==> src/rtl/stm1_rx_deframer.sv <==
// STM-1 receive deframer: locks to the A1/A2 framing word, tracks row/column
// and extracts the VC-4 J1 byte and the C4 payload (fixed AU pointer).
module stm1_rx_deframer #(
  parameter int unsigned  STM1_LENGTH = 270,
  parameter int unsigned  STM1_WIDTH  = 9,
  parameter int unsigned  POH_COL     = 9,
  parameter logic [7:0]   A1_BYTE     = 8'hF6,
  parameter logic [7:0]   A2_BYTE     = 8'h28,
  parameter int unsigned  MISS_LIMIT  = 4
) (
  input  logic       clk,
  input  logic       rst,
  input  logic       in_valid,
  input  logic [7:0] in_data,
  output logic       out_valid,
  output logic [7:0] out_data,
  output logic [3:0] out_row,
  output logic [8:0] out_col,
  output logic       out_sof,
  output logic [7:0] j1_byte,
  output logic       in_frame,
  output logic       oof
);

  localparam int unsigned MISS_W = $clog2(MISS_LIMIT + 1);

  localparam logic [47:0]       FRAME_WORD = {A1_BYTE, A1_BYTE, A1_BYTE,
                                              A2_BYTE, A2_BYTE, A2_BYTE};
  localparam logic [8:0]        LAST_COL   = 9'(STM1_LENGTH - 1);
  localparam logic [3:0]        LAST_ROW   = 4'(STM1_WIDTH - 1);
  localparam logic [8:0]        CHECK_COL  = 9'd5;
  localparam logic [8:0]        AFTER_WORD = 9'd6;
  localparam logic [8:0]        J1_COL     = 9'(POH_COL);
  localparam logic [8:0]        C4_FIRST   = 9'(POH_COL + 1);
  localparam logic [MISS_W-1:0] MISS_MAX   = MISS_W'(MISS_LIMIT - 1);

  typedef enum logic [1:0] {
    HUNT,
    PRESYNC,
    SYNC
  } state_e;

  state_e            state_q;
  logic [MISS_W-1:0] miss_q;
  logic [3:0]        row_q;
  logic [8:0]        col_q;
  logic [3:0]        row_d;
  logic [8:0]        col_d;
  // Only the previous five bytes are kept: the incoming byte completes the word.
  logic [39:0]       hist_q;
  logic              match;
  logic              at_check;

  logic              out_valid_q;
  logic [7:0]        out_data_q;
  logic [3:0]        out_row_q;
  logic [8:0]        out_col_q;
  logic              out_sof_q;
  logic [7:0]        j1_q;
  logic              in_frame_q;
  logic              oof_q;

  always_comb begin
    match    = ({hist_q, in_data} == FRAME_WORD);
    at_check = (row_q == '0) && (col_q == CHECK_COL);
  end

  always_comb begin
    col_d = col_q + 9'd1;
    row_d = row_q;
    if (col_q == LAST_COL) begin
      col_d = '0;
      row_d = (row_q == LAST_ROW) ? '0 : row_q + 4'd1;
    end
  end

  always_ff @(posedge clk) begin
    if (rst) begin
      state_q     <= HUNT;
      miss_q      <= '0;
      row_q       <= '0;
      col_q       <= '0;
      hist_q      <= '0;
      out_valid_q <= 1'b0;
      out_data_q  <= '0;
      out_row_q   <= '0;
      out_col_q   <= '0;
      out_sof_q   <= 1'b0;
      j1_q        <= '0;
      in_frame_q  <= 1'b0;
      oof_q       <= 1'b0;
    end else begin
      out_valid_q <= 1'b0;
      out_sof_q   <= 1'b0;
      oof_q       <= 1'b0;
      if (in_valid) begin
        hist_q <= {hist_q[31:0], in_data};
        case (state_q)
          HUNT: begin
            if (match) begin
              row_q   <= '0;
              col_q   <= AFTER_WORD;
              state_q <= PRESYNC;
            end
          end
          PRESYNC: begin
            row_q <= row_d;
            col_q <= col_d;
            if (at_check) begin
              if (match) begin
                state_q    <= SYNC;
                miss_q     <= '0;
                in_frame_q <= 1'b1;
              end else begin
                state_q <= HUNT;
              end
            end
          end
          SYNC: begin
            row_q <= row_d;
            col_q <= col_d;
            if (at_check) begin
              if (match) begin
                miss_q <= '0;
              end else if (miss_q == MISS_MAX) begin
                state_q    <= HUNT;
                miss_q     <= '0;
                in_frame_q <= 1'b0;
                oof_q      <= 1'b1;
              end else begin
                miss_q <= miss_q + 1'b1;
              end
            end
            if ((row_q == '0) && (col_q == J1_COL)) begin
              j1_q <= in_data;
            end
            if (col_q >= C4_FIRST) begin
              out_valid_q <= 1'b1;
              out_data_q  <= in_data;
              out_row_q   <= row_q;
              out_col_q   <= col_q - C4_FIRST;
              out_sof_q   <= (row_q == '0) && (col_q == C4_FIRST);
            end
          end
          default: state_q <= HUNT;
        endcase
      end
    end
  end

  assign out_valid = out_valid_q;
  assign out_data  = out_data_q;
  assign out_row   = out_row_q;
  assign out_col   = out_col_q;
  assign out_sof   = out_sof_q;
  assign j1_byte   = j1_q;
  assign in_frame  = in_frame_q;
  assign oof       = oof_q;

endmodule

==> config.mk <==
export PLATFORM = ihp-sg13g2
export DESIGN_NAME = stm1_rx_deframer
export DESIGN_NICKNAME = d
export VERILOG_FILES = /design/src/rtl/stm1_rx_deframer.sv
export SDC_FILE = /design/constraint.sdc
export NUM_CORES = 1
export LEC_CHECK = 0
export ABC_CLOCK_PERIOD_IN_PS = 2700
export BUFFER_PORTS_ARGS = -buffer_cell sg13g2_buf_4
export CORE_AREA = 20 20 142 145
export DETAILED_ROUTE_END_ITERATION = 10
export DIE_AREA = 0 0 162 165
export HOLD_SLACK_MARGIN = 0.15
export PLACE_DENSITY = 0.85
export SKIP_LAST_GASP = 1
export SLEW_MARGIN = 20
export SYNTH_ARGS = -nofsm -noshare
export SYNTH_HDL_FRONTEND = slang
export SYNTH_SLANG_ARGS = --single-unit
==> constraint.sdc <==
create_clock -name clk -period 2.7 [get_ports clk]
set_input_delay 0.405 -clock clk [delete_from_list [all_inputs] [get_ports clk]]
set_output_delay 0.405 -clock clk [all_outputs]
set_load 0.01 [all_outputs]
==> results_dict.tcl, run 1 <==
set metrics [dict create \
    seqPwrFrac_pct 67.5 \
    critPathMaxFanout 7 \
    final_area_um2 10300 \
    yosysWarningCount 1 \
    fillCellCount 697 \
    viasPerCell 6.04 \
    io_buffers 43 \
    path_class "reg2reg" \
    drc 0 \
    slowest_stage "nand4_1" \
    die_y_um 165 \
    max_slew_margin_pct 84.8 \
    rsz0062_at_grt "false" \
    p_comb_share_pct 3.1 \
    wire_per_inst_um 23.8 \
    hold_depth 2 \
    hold_buffers 0 \
    rr_startpoint "col_q[4]" \
    critPathTopFamily "simple AND/OR/NAND/NOR gates" \
    syn_to_final_growth_pct 19.1 \
    clock_skew_ps 5.41 \
    power_density_nw_per_um2 265 \
    hold_slack_ps 229 \
    grt_max_degree 17 \
    yosysSeqAreaShare_pct 51.4 \
    initial_core_util_pct 59.1 \
    boundaryPins 44 \
    swShare_pct 15.3 \
    critPathBufInv 1 \
    slew_viol_final 0 \
    cts_tree "built" \
    synth.distinct_cells 31 \
    maxCapViolations 0 \
    htreeDepth 4 \
    nets 719 \
    cts_made_buffers 17 \
    p_int_mw 2.32 \
    holdPathEnd "hist_q[34]" \
    clkPwrFrac_pct 29.4 \
    grt_first_pass_wirelength_um 26900 \
    cp-start-kind "register" \
    fmaxAchievable_mhz 615 \
    vias 4295 \
    drv_fanout 1 \
    cts.sinks 91 \
    cpPeakStageDelay_ps 350 \
    cp-end-kind "register" \
    cp_cell_sequence "buf_1 > or4_1 > nor4_2 > nand4_1 > nor4_2 > or3_1" \
    cts_resized 0 \
    period_share_pct 60.2 \
    core-area_um2 14700 \
    r2r_slack_ps 1070 \
    synth_seq_cells 91 \
    layout.cells.non_filler 711 \
    wirelength_um 16900 \
    cts_setup_buffers 0 \
    tightestPinTransition_ps 380 \
    irDropWorstVdd_uv 4800 \
    place_congestion 0.554 \
    ant_nets 0 \
    synth_cells 555 \
    cpMostUsedCell "nor4_2" \
    setup_tns_ps 0 \
    max-clock-path-buffers 2 \
    grt_remaining_overflow 0 \
    hold_path_startpoint "rst" \
    synth_area_per_cell_um2 15.6 \
    antenna_found_initial 0 \
    root_buffer "buf_4" \
    taps 0 \
    setup_viol 0 \
    synth_ff_type "dfrbpq_1" \
    netlist_area_um2 8670 \
    r2r_cells 6 \
    violations "max-fanout violations" \
    placed_area_um2 9910 \
    fin_crit_ps 1630 \
    die_x_um 162 \
    dp.final_hpwl_um 13000 \
    firstDrtPassIters 5 \
    hold_viol_final 0 \
    track_usage_pct 8.76 \
    p_sw_mw 0.419 \
    die_area_um2 26700 \
    clock_latency_ps 340 \
    utilization_pct 70.3 \
    grt_pass1_vias 4146 \
    r2r_end "state_q[1]" \
    rows 32 \
    first_iter_violations 257 \
    drive_above_1_share_pct 9.00 \
    worstPathArrival_ps 1850 \
    cp_data_required_time_ps 2920 \
    clk_transition_reported_paths_ps 40 \
    power.leakage_nw 325 \
    dp.cells 689 \
    antenna_cells 0 \
    hold_path_class "in2reg" \
    status "complete, but fails checks" \
]
==> cell usage after synthesis (all sizes together), types with 3 or more instances <==
cell type  count  share of area, %
nand2        135                11
dfrbpq        91                51
a21oi         76               7.9
buf           46               4.4
o21ai         25               2.6
and2          21               2.2
nor2          21               1.8
nand4         14               1.8
inv           13              0.82
nand3         13               1.4
nor2b         12               1.3
nor4          11               1.9
mux2          10               2.1
a21o           9               1.3
nor3           9              0.94
and4           8               1.3
nand2b         8              0.84
a221oi         6               1.0
and3           5              0.73
or2            5              0.52
or4            5              0.84
a22oi          3              0.38
==> power groups by stage <==
| stage | logic, mW | registers, mW | clock network [mW] |
|---|---|---|---|
| 2_1_floorplan | 0.0521 | 1.86 | 0 |
| 3_3_place_gp | 0.0779 | 1.87 | 0 |
| 3_5_place_dp | 0.0802 | 1.87 | 0 |
| 4_1_cts | 0.0807 | 1.85 | 0.817 |
| 5_1_grt | 0.0950 | 1.85 | 0.865 |
| 6_report | 0.0845 | 1.85 | 0.804 |
==> cells by family after synthesis <==
kind of cell,after synthesis,share of synthesized area (%)
AO/OA/AOI/OAI,119,13.3
XOR/XNOR,4,0.669
buffers and inverters,59,5.21
flip-flops,91,51.4
multiplexers,10,2.09
other,1,0.0837
AND/OR/NAND/NOR,271,27.3
==> metrics by stage <==
stage                     setup slack, ps  power [mW]
final                                1070        2.73
after global routing                  971        2.81
after CTS                            1100        2.74
after detailed placement              953        1.95
after global placement               1010        1.94
after floorplan                      1360        1.92
==> layout by cell type (no fill, tap or decap) <==
cell type  count
nand2_1      135
dfrbpq_1      91
tiehi         91
a21oi_1       76
buf_1         47
buf_4         44
o21ai_1       25
nor2_1        21
and2_1        21
inv_1         18
buf_8         16
nand4_1       14
nand3_1       13
nor2b_1       12
mux2_1        10
nor3_1         9
a21o_1         9
nand2b_1       8
and4_1         8
nor4_1         7
a221oi_1       6
or2_1          5
or4_1          5
and3_1         5
nor4_2         4
a22oi_1        3
or3_1          2
nand3b_1       2
xnor2_1        2
xor2_1         2
==> worst reg2reg max path, delay by kind of cell, from the launching register on <==
kind,cells,stage delay [ps]
buffers and inverters,1,170
flip-flops,1,220
AND/OR/NAND/NOR,5,1130
==> area by class of cell <==
type,count,area [µm²],share of cell area (%)
clock buffers,17,392,3.79
tie cells,91,660,6.39
clock inverters,5,27.2,0.263
multi-input cells,404,3760,36.4
repair buffers,90,965,9.34
inverters,13,70.8,0.685
flip-flops and latches,91,4460,43.2
==> worst max path at each step <==
stage,to,depth (start not counted),startpoint,slack (ps)
2_1_floorplan,miss_q[0],7,in_data[5],1360
3_3_place_gp,col_q[0],7,in_data[5],1010
3_5_place_dp,col_q[0],7,in_data[5],950
4_1_cts,j1_byte[2],7,col_q[4],1100
5_1_grt,j1_byte[2],7,col_q[4],970
6_report,state_q[1],6,col_q[4],1070
==> state kept, by name (all words and copies together), names as in the netlist <==
name       cells
miss_q         3
state_q        2
row_q          4
col_q          9
oof            1
out_row        4
out_sof        1
hist_q        40
out_data       8
j1_byte        8
out_valid      1
in_frame       1
out_col        9
==> routing by layer <==
| layer | vias up | wire length (µm) | GRT usage, % |
|---|---|---|---|
| Metal5 | - | 26 | 0 |
| Metal3 | 158 | 6440 | 11.8 |
| Metal4 | 7 | 812 | 0.332 |
| Metal2 | 1953 | 9620 | 24.6 |
| Metal1 | 2177 | - | - |
Note: power is estimated with default switching activity, not from simulation.
==> inputs of run 2 (changes only) <==
- ABC_AREA: default -> 1
- ABC_CLOCK_PERIOD_IN_PS: 2700 -> 1610
- CORE_AREA: 20 20 142 145 -> 20 20 141 144
- DIE_AREA: 0 0 162 165 -> 0 0 161 164
- PLACE_DENSITY: 0.85 -> 0.84
- clock period: 2.7 -> 1.61 ns (I/O delays scaled with it)
==> run 2 against run 1 <==
Compared with the run above:
- the flow still finishes with violations (max-fanout violations)
- sequential cell count did not move
- wire length fell by 12%
- setup slack got worse by 990 ps
- clock power rose by 65%
- non-clock buffer count rose by 4
- via count fell by 8.5%
- clock skew fell by 1.2 ps
- die area fell by 1.2%
- critical endpoint is now col_q[2]
- largest cell class unchanged
- highest routed layer unchanged
==> results_dict.tcl, run 2 <==
set metrics [dict create \
    fmaxAchievable_mhz 657 \
    final_cell_mix "dfrbpq_1 (91), tiehi (91), a21oi_1 (85), o21ai_1 (67), nand2_1 (54)" \
    cp-end-kind "register" \
    ant_nets 0 \
    largest_register_ff_count 40 \
    power_density_nw_per_um2 469 \
    dp.final_hpwl_um 11700 \
    tightestPinTransition_ps 217 \
    htreeDepth 4 \
    yosysSeqAreaShare_pct 53.1 \
    rr_startpoint "col_q[7]" \
    cp_data_required_time_ps 1830 \
    dr_wl_metal4_um 606 \
    clk_transition_reported_paths_ps 40 \
    cts_setup_buffers 0 \
    place_congestion 0.513 \
    synth_area_per_cell_um2 15.8 \
    maxCapViolations 0 \
    power.leakage_nw 333 \
    antenna_cells 0 \
    die_y_um 164 \
    power.total_mw 4.80 \
    rows 32 \
    metal2_length_um 8580 \
    cpPeakStageDelay_ps 360 \
    top_register "hist_q" \
    core-area_um2 14600 \
    syn_to_final_growth_pct 22.0 \
    nets 718 \
    critPathMaxFanout 6 \
    fillCellCount 679 \
    firstDrtPassIters 4 \
    taps 0 \
    clkPwrFrac_pct 27.6 \
    p_sw_mw 0.799 \
    holdPathEnd "hist_q[6]" \
    irDropWorstVdd_uv 6560 \
    die_x_um 161 \
    io_buffers 43 \
    worstPathArrival_ps 1740 \
    wl_metal3_um 5760 \
    clock_skew_ps 4.19 \
    initial_core_util_pct 57.6 \
    final_area_um2 10200 \
    synth_top_cell_by_area "dfrbpq_1" \
    drc 0 \
    drv_fanout 1 \
    wirelength_um 14900 \
    track_usage_pct 8.00 \
    path_class "in2reg" \
    slew_viol_final 0 \
    violations "max-fanout violations" \
    cts_made_buffers 17 \
    hold_path_startpoint "in_data[6]" \
    wire_per_inst_um 21.1 \
    r2r_slack_ps 130 \
    max_slew_margin_pct 91.3 \
    placed_area_um2 9680 \
    utilization_pct 70.3 \
    grt_max_degree 17 \
    p_comb_share_pct 6.0 \
    rsz0062_at_grt "false" \
    synth_cells 532 \
    yosys.area.top_type_share_pct 53.1 \
    grt_pass1_vias 3940 \
    r2r_cells 10 \
    yosysWarningCount 1 \
    synth_area_leaders "dfrbpq_1 (53%), a21oi_1 (9.2%), o21ai_1 (7.2%)" \
    cts.sinks 91 \
    root_buffer "buf_4" \
    grt_first_pass_wirelength_um 24400 \
    antenna_found_initial 0 \
    boundaryPins 44 \
    netlist_area_um2 8400 \
    cts_tree "built" \
    top_layer_used "Metal5" \
    setup_viol 0 \
    synth.distinct_cells 27 \
    period_share_pct 94.6 \
    p_int_mw 4.00 \
    slowest_stage "dlygate4sd3_1" \
    grt_remaining_overflow 0 \
    hold_path_class "in2reg" \
    vias 3931 \
    drive_above_1_share_pct 21.4 \
    fin_crit_ps 1520 \
    hold_depth 3 \
    max-clock-path-buffers 2 \
    synth_ff_type "dfrbpq_1" \
    swShare_pct 16.6 \
    synth_seq_cells 91 \
    seqPwrFrac_pct 66.3 \
    clock_latency_ps 330 \
    die_area_um2 26400 \
    yosysMostFrequentCell "dfrbpq_1" \
    r2r_end "row_q[1]" \
    cp_cell_sequence "dlygate4sd3_1 > buf_4 > nand2_2 > inv_2 > nand2_2 > nor2_2 > inv_1 > nor2_2 > nand3_1 > nand2_2 > nand2_1 > nor2b_1 > buf_1 > nand2_1 > nand2_1 > a21oi_1" \
    viasPerCell 5.54 \
    setup_tns_ps 0 \
    status "complete, but fails checks" \
    cp-start-kind "primary input" \
    synth_common_cells "dfrbpq_1 (91), a21oi_1 (85), o21ai_1 (67)" \
    first_iter_violations 204 \
    hold_viol_final 0 \
]
## run 2: cell count changes in the layout (fill, tap and decap cells not counted), moves of 10 or more
cell     delta
inv_1      +28
nor2_2     +27
nand2_1    -81
nand2_2    +34
mux2_1     -10
and2_1     -21
o21ai_1    +42
inv_2      +15
## run 2: worst max-delay path, delay by kind of cell
family	cells	cell delay, ps
compound gates	1	30
buf+inv	5	720
simple gates	10	750
## run 2: routing by layer
| layer | vias to the layer above | global-route usage, % |
|---|---|---|
| Metal1 | 2069 | - |
| Metal2 | 1757 | 22.6 |
| Metal3 | 103 | 10.7 |
| Metal4 | 2 | 0.300 |
| Metal5 | - | 0 |
## run 2: cell families (layout without fill, tap and decap cells)
family / count (synthesis) / count (layout) / share of synthesized area (%)
other: 1 / 91 / 0.0864
xor gates and xnor gates: 7 / 7 / 1.21
buffers and inverters: 93 / 181 / 8.73
DFF: 91 / 91 / 53.1
AOI/OAI and AO/OA: 161 / 161 / 17.8
and+or+nand+nor: 179 / 179 / 19.1
## run 2: metrics by stage
| stage | hold WS, ps | setup slack [ps] | cells |
|---|---|---|---|
| 2_1_floorplan | 255 | 483 | 622 |
| 3_3_place_gp | 271 | 168 | 679 |
| 3_5_place_dp | 286 | 112 | 679 |
| 4_1_cts | 153 | 84.0 | 710 |
| 5_1_grt | 173 | 0.675 | 710 |
| 6_report | 167 | 87.6 | 710 |
## run 2: worst max path at each step
stage,start,depth (start not counted),slack (ps),endpoint
2_1_floorplan,in_data[6],13,480,col_q[7]
3_3_place_gp,in_data[5],14,170,row_q[1]
3_5_place_dp,in_data[6],13,110,row_q[1]
4_1_cts,in_data[5],15,80,row_q[1]
5_1_grt,col_q[7],10,0.7,row_q[1]
6_report,in_data[3],16,90,col_q[2]
## run 2: repair_timing
| item | in CTS | in global routing |
|---|---|---|
| hold endpoints to repair | 27 | 0 |
| resized for setup | 0 | 1 |
| endpoints found under the setup margin | 0 | 4 |
| hold buffers | 9 | 0 |
## run 2: area by class of cell
class	count	area, µm²	area share, %
flip-flops and latches	91	4460	43.5
multi-input cells	347	3200	31.2
repair buffers	94	1080	10.5
tie cells	91	660	6.45
inverters	65	430	4.20
clock buffers	17	392	3.83
clock inverters	5	27.2	0.266
## run 2: power by group through the flow
| stage | Combinational (mW) | Sequential, mW | Clock (mW) |
|---|---|---|---|
| final | 0.290 | 3.18 | 1.33 |
| after global routing | 0.327 | 3.19 | 1.43 |
| after CTS | 0.285 | 3.18 | 1.35 |
| after detailed placement | 0.266 | 3.22 | 0 |
| after global placement | 0.256 | 3.21 | 0 |
| after floorplan | 0.196 | 3.21 | 0 |
==> inputs of run 3 (changes only) <==
- ABC_CLOCK_PERIOD_IN_PS: 1610 -> 1250
- CELL_PAD_IN_SITES_DETAIL_PLACEMENT: default -> 0
- CELL_PAD_IN_SITES_GLOBAL_PLACEMENT: default -> 1
- CORE_AREA: 20 20 141 144 -> 20 20 166 169
- DIE_AREA: 0 0 161 164 -> 0 0 186 189
- PLACE_DENSITY: 0.84 -> 0.77
- clock period: 1.61 -> 1.25 ns (I/O delays scaled with it)
==> run 3 against run 2 <==
Compared with the run above:
- the flow finishes with violations (max-fanout violations, negative setup slack)
- critical path depth down 2
- clock-buffer cell count unchanged
- sequential share of layout area down 4.9 points
==> results_dict.tcl, run 3 (same netlist as run 2, synthesis figures left out) <==
set metrics [dict create \
    initial_core_util_pct 40.2 \
    track_usage_pct 6.14 \
    top_register "hist_q" \
    top_usage_layer "Metal2" \
    cts_tree "built" \
    taps 0 \
    antenna_cells 0 \
    slowest_stage "dfrbpq_1" \
    drive_above_1_share_pct 27.9 \
    dp.final_hpwl_um 12000 \
    final_area_um2 11600 \
    cpPeakStageDelay_ps 180 \
    cp-start-kind "register" \
    die_x_um 186 \
    firstDrtPassIters 4 \
    htreeDepth 4 \
    gr-usage-metal2_pct 15.9 \
    path_class "reg2reg" \
    post-place-ws_ps -139 \
    first_iter_violations 132 \
    power.leakage_nw 658 \
    power.total_mw 7.41 \
    max_slew_margin_pct 91.6 \
    cp_cell_sequence "nor2_2 > nand2_2 > nor2_2 > inv_2 > nor2_2 > nand3_1 > buf_1 > nand2_2 > buf_1 > nand4_1 > buf_4 > nand2_2 > nand2_2 > nor2_1" \
    grt_use_metal3_pct 9.31 \
    max-clock-path-buffers 2 \
    viasPerCell 5.09 \
    final_cell_mix "buf_1 (101), tiehi (91), dfrbpq_1 (81), a21oi_1 (78), o21ai_1 (67)" \
    fmaxAchievable_mhz 790 \
    nets 797 \
    tightestPinTransition_ps 211 \
    die_y_um 189 \
    maxCapViolations 0 \
    hold_path_class "in2reg" \
    antenna_found_initial 0 \
    drv_fanout 1 \
    critPathBufInv 4 \
    cts.sinks 91 \
    boundaryPins 44 \
    drc 0 \
    cts_made_buffers 17 \
    cp-end-kind "register" \
    grt_use_metal4_pct 0 \
    hold_viol_final 0 \
    critPathMaxFanout 8 \
    die_area_um2 35200 \
    wire_per_inst_um 20.1 \
    ant_nets 0 \
    clock_skew_ps 9.14 \
    fin_crit_ps 1270 \
    irDropWorstVdd_uv 11500 \
    setup_viol 4 \
    cp_data_required_time_ps 1430 \
    worstPathArrival_ps 1440 \
    grt_pass1_vias 4146 \
    cpMostUsedCell "nand2_2" \
    period_share_pct 101 \
    io_buffers 43 \
    setup_ws_ps -15.2 \
    setup_tns_ps -37.1 \
    violations "max-fanout violations, negative setup slack" \
    rows 38 \
    placed_area_um2 10200 \
    syn_to_final_growth_pct 38.0 \
    root_buffer "buf_8" \
    clock_latency_ps 300 \
    grt_remaining_overflow 0 \
    clk_transition_reported_paths_ps 30 \
    vias 4014 \
    core-area_um2 20900 \
    grt_first_pass_wirelength_um 24900 \
    wirelength_um 15900 \
    grt_max_degree 17 \
    status "complete, but fails checks" \
    largest_register_ff_count 40 \
    critPathTopFamily "simple AND/OR/NAND/NOR gates" \
    slew_viol_final 0 \
    power_density_nw_per_um2 639 \
    fillCellCount 1172 \
    place_congestion 0.495 \
    rsz0062_at_grt "true" \
    mostFrequentLayoutCell "buf_1" \
]
run 3: changes by cell type in the layout (fill, tap and decap cells not counted), sizes merged:
cell,before,now
buf,102,185
dlygate4sd3,9,5
run 3: stage by stage:
stage	cells	hold slack [ps]	utilization, %
2_1_floorplan	622	255	-
3_3_place_gp	741	276	48.9
3_5_place_dp	741	276	48.9
4_1_cts	773	154	53.4
5_1_grt	789	188	55.5
6_report	789	178	55.5
run 3: final timing paths:
kind                               endpoint  cells after the start  slack (ps)       start
worst max-delay path               row_q[2]                     14         -20   hist_q[1]
worst min register to register    miss_q[2]                      2         280   miss_q[2]
worst min-delay path            out_data[4]                      4         180  in_data[4]
worst max register to register     row_q[2]                     14         -20   hist_q[1]
run 3: timing repair:
action,in CTS,in global routing
hold buffers,5,0
setup endpoints to repair,19,49
setup buffers,5,16
pin swaps,7,19
endpoints found under the hold margin,14,0
gates resized for setup,12,57
run 3: worst min-delay path, cell delays in order:
cell	delay, ps
buf_4	60
buf_1	60
inv_1	70
a21oi_1	70
run 3: cell type report:
class	instances	area, µm²	area share (%)
flip-flops and latches	91	4480	38.6
multi-input cells	347	3340	28.8
repair buffers	173	1900	16.4
clock buffers	17	749	6.47
tie cells	91	660	5.70
inverters	65	441	3.80
clock inverters	5	27.2	0.235
run 3: per-layer routing:
| layer | up-vias | wire length [µm] |
|---|---|---|
| Metal3 | 70 | 6210 |
| Metal1 | 2226 | - |
| Metal5 | - | 0 |
| Metal4 | 0 | 350 |
| Metal2 | 1718 | 9320 |
run 3: power breakdown:
part	total (mW)	internal, mW	switching [mW]
clock	2.83	1.93	0.907
combinational	0.473	0.188	0.284
sequential	4.10	4.06	0.0392
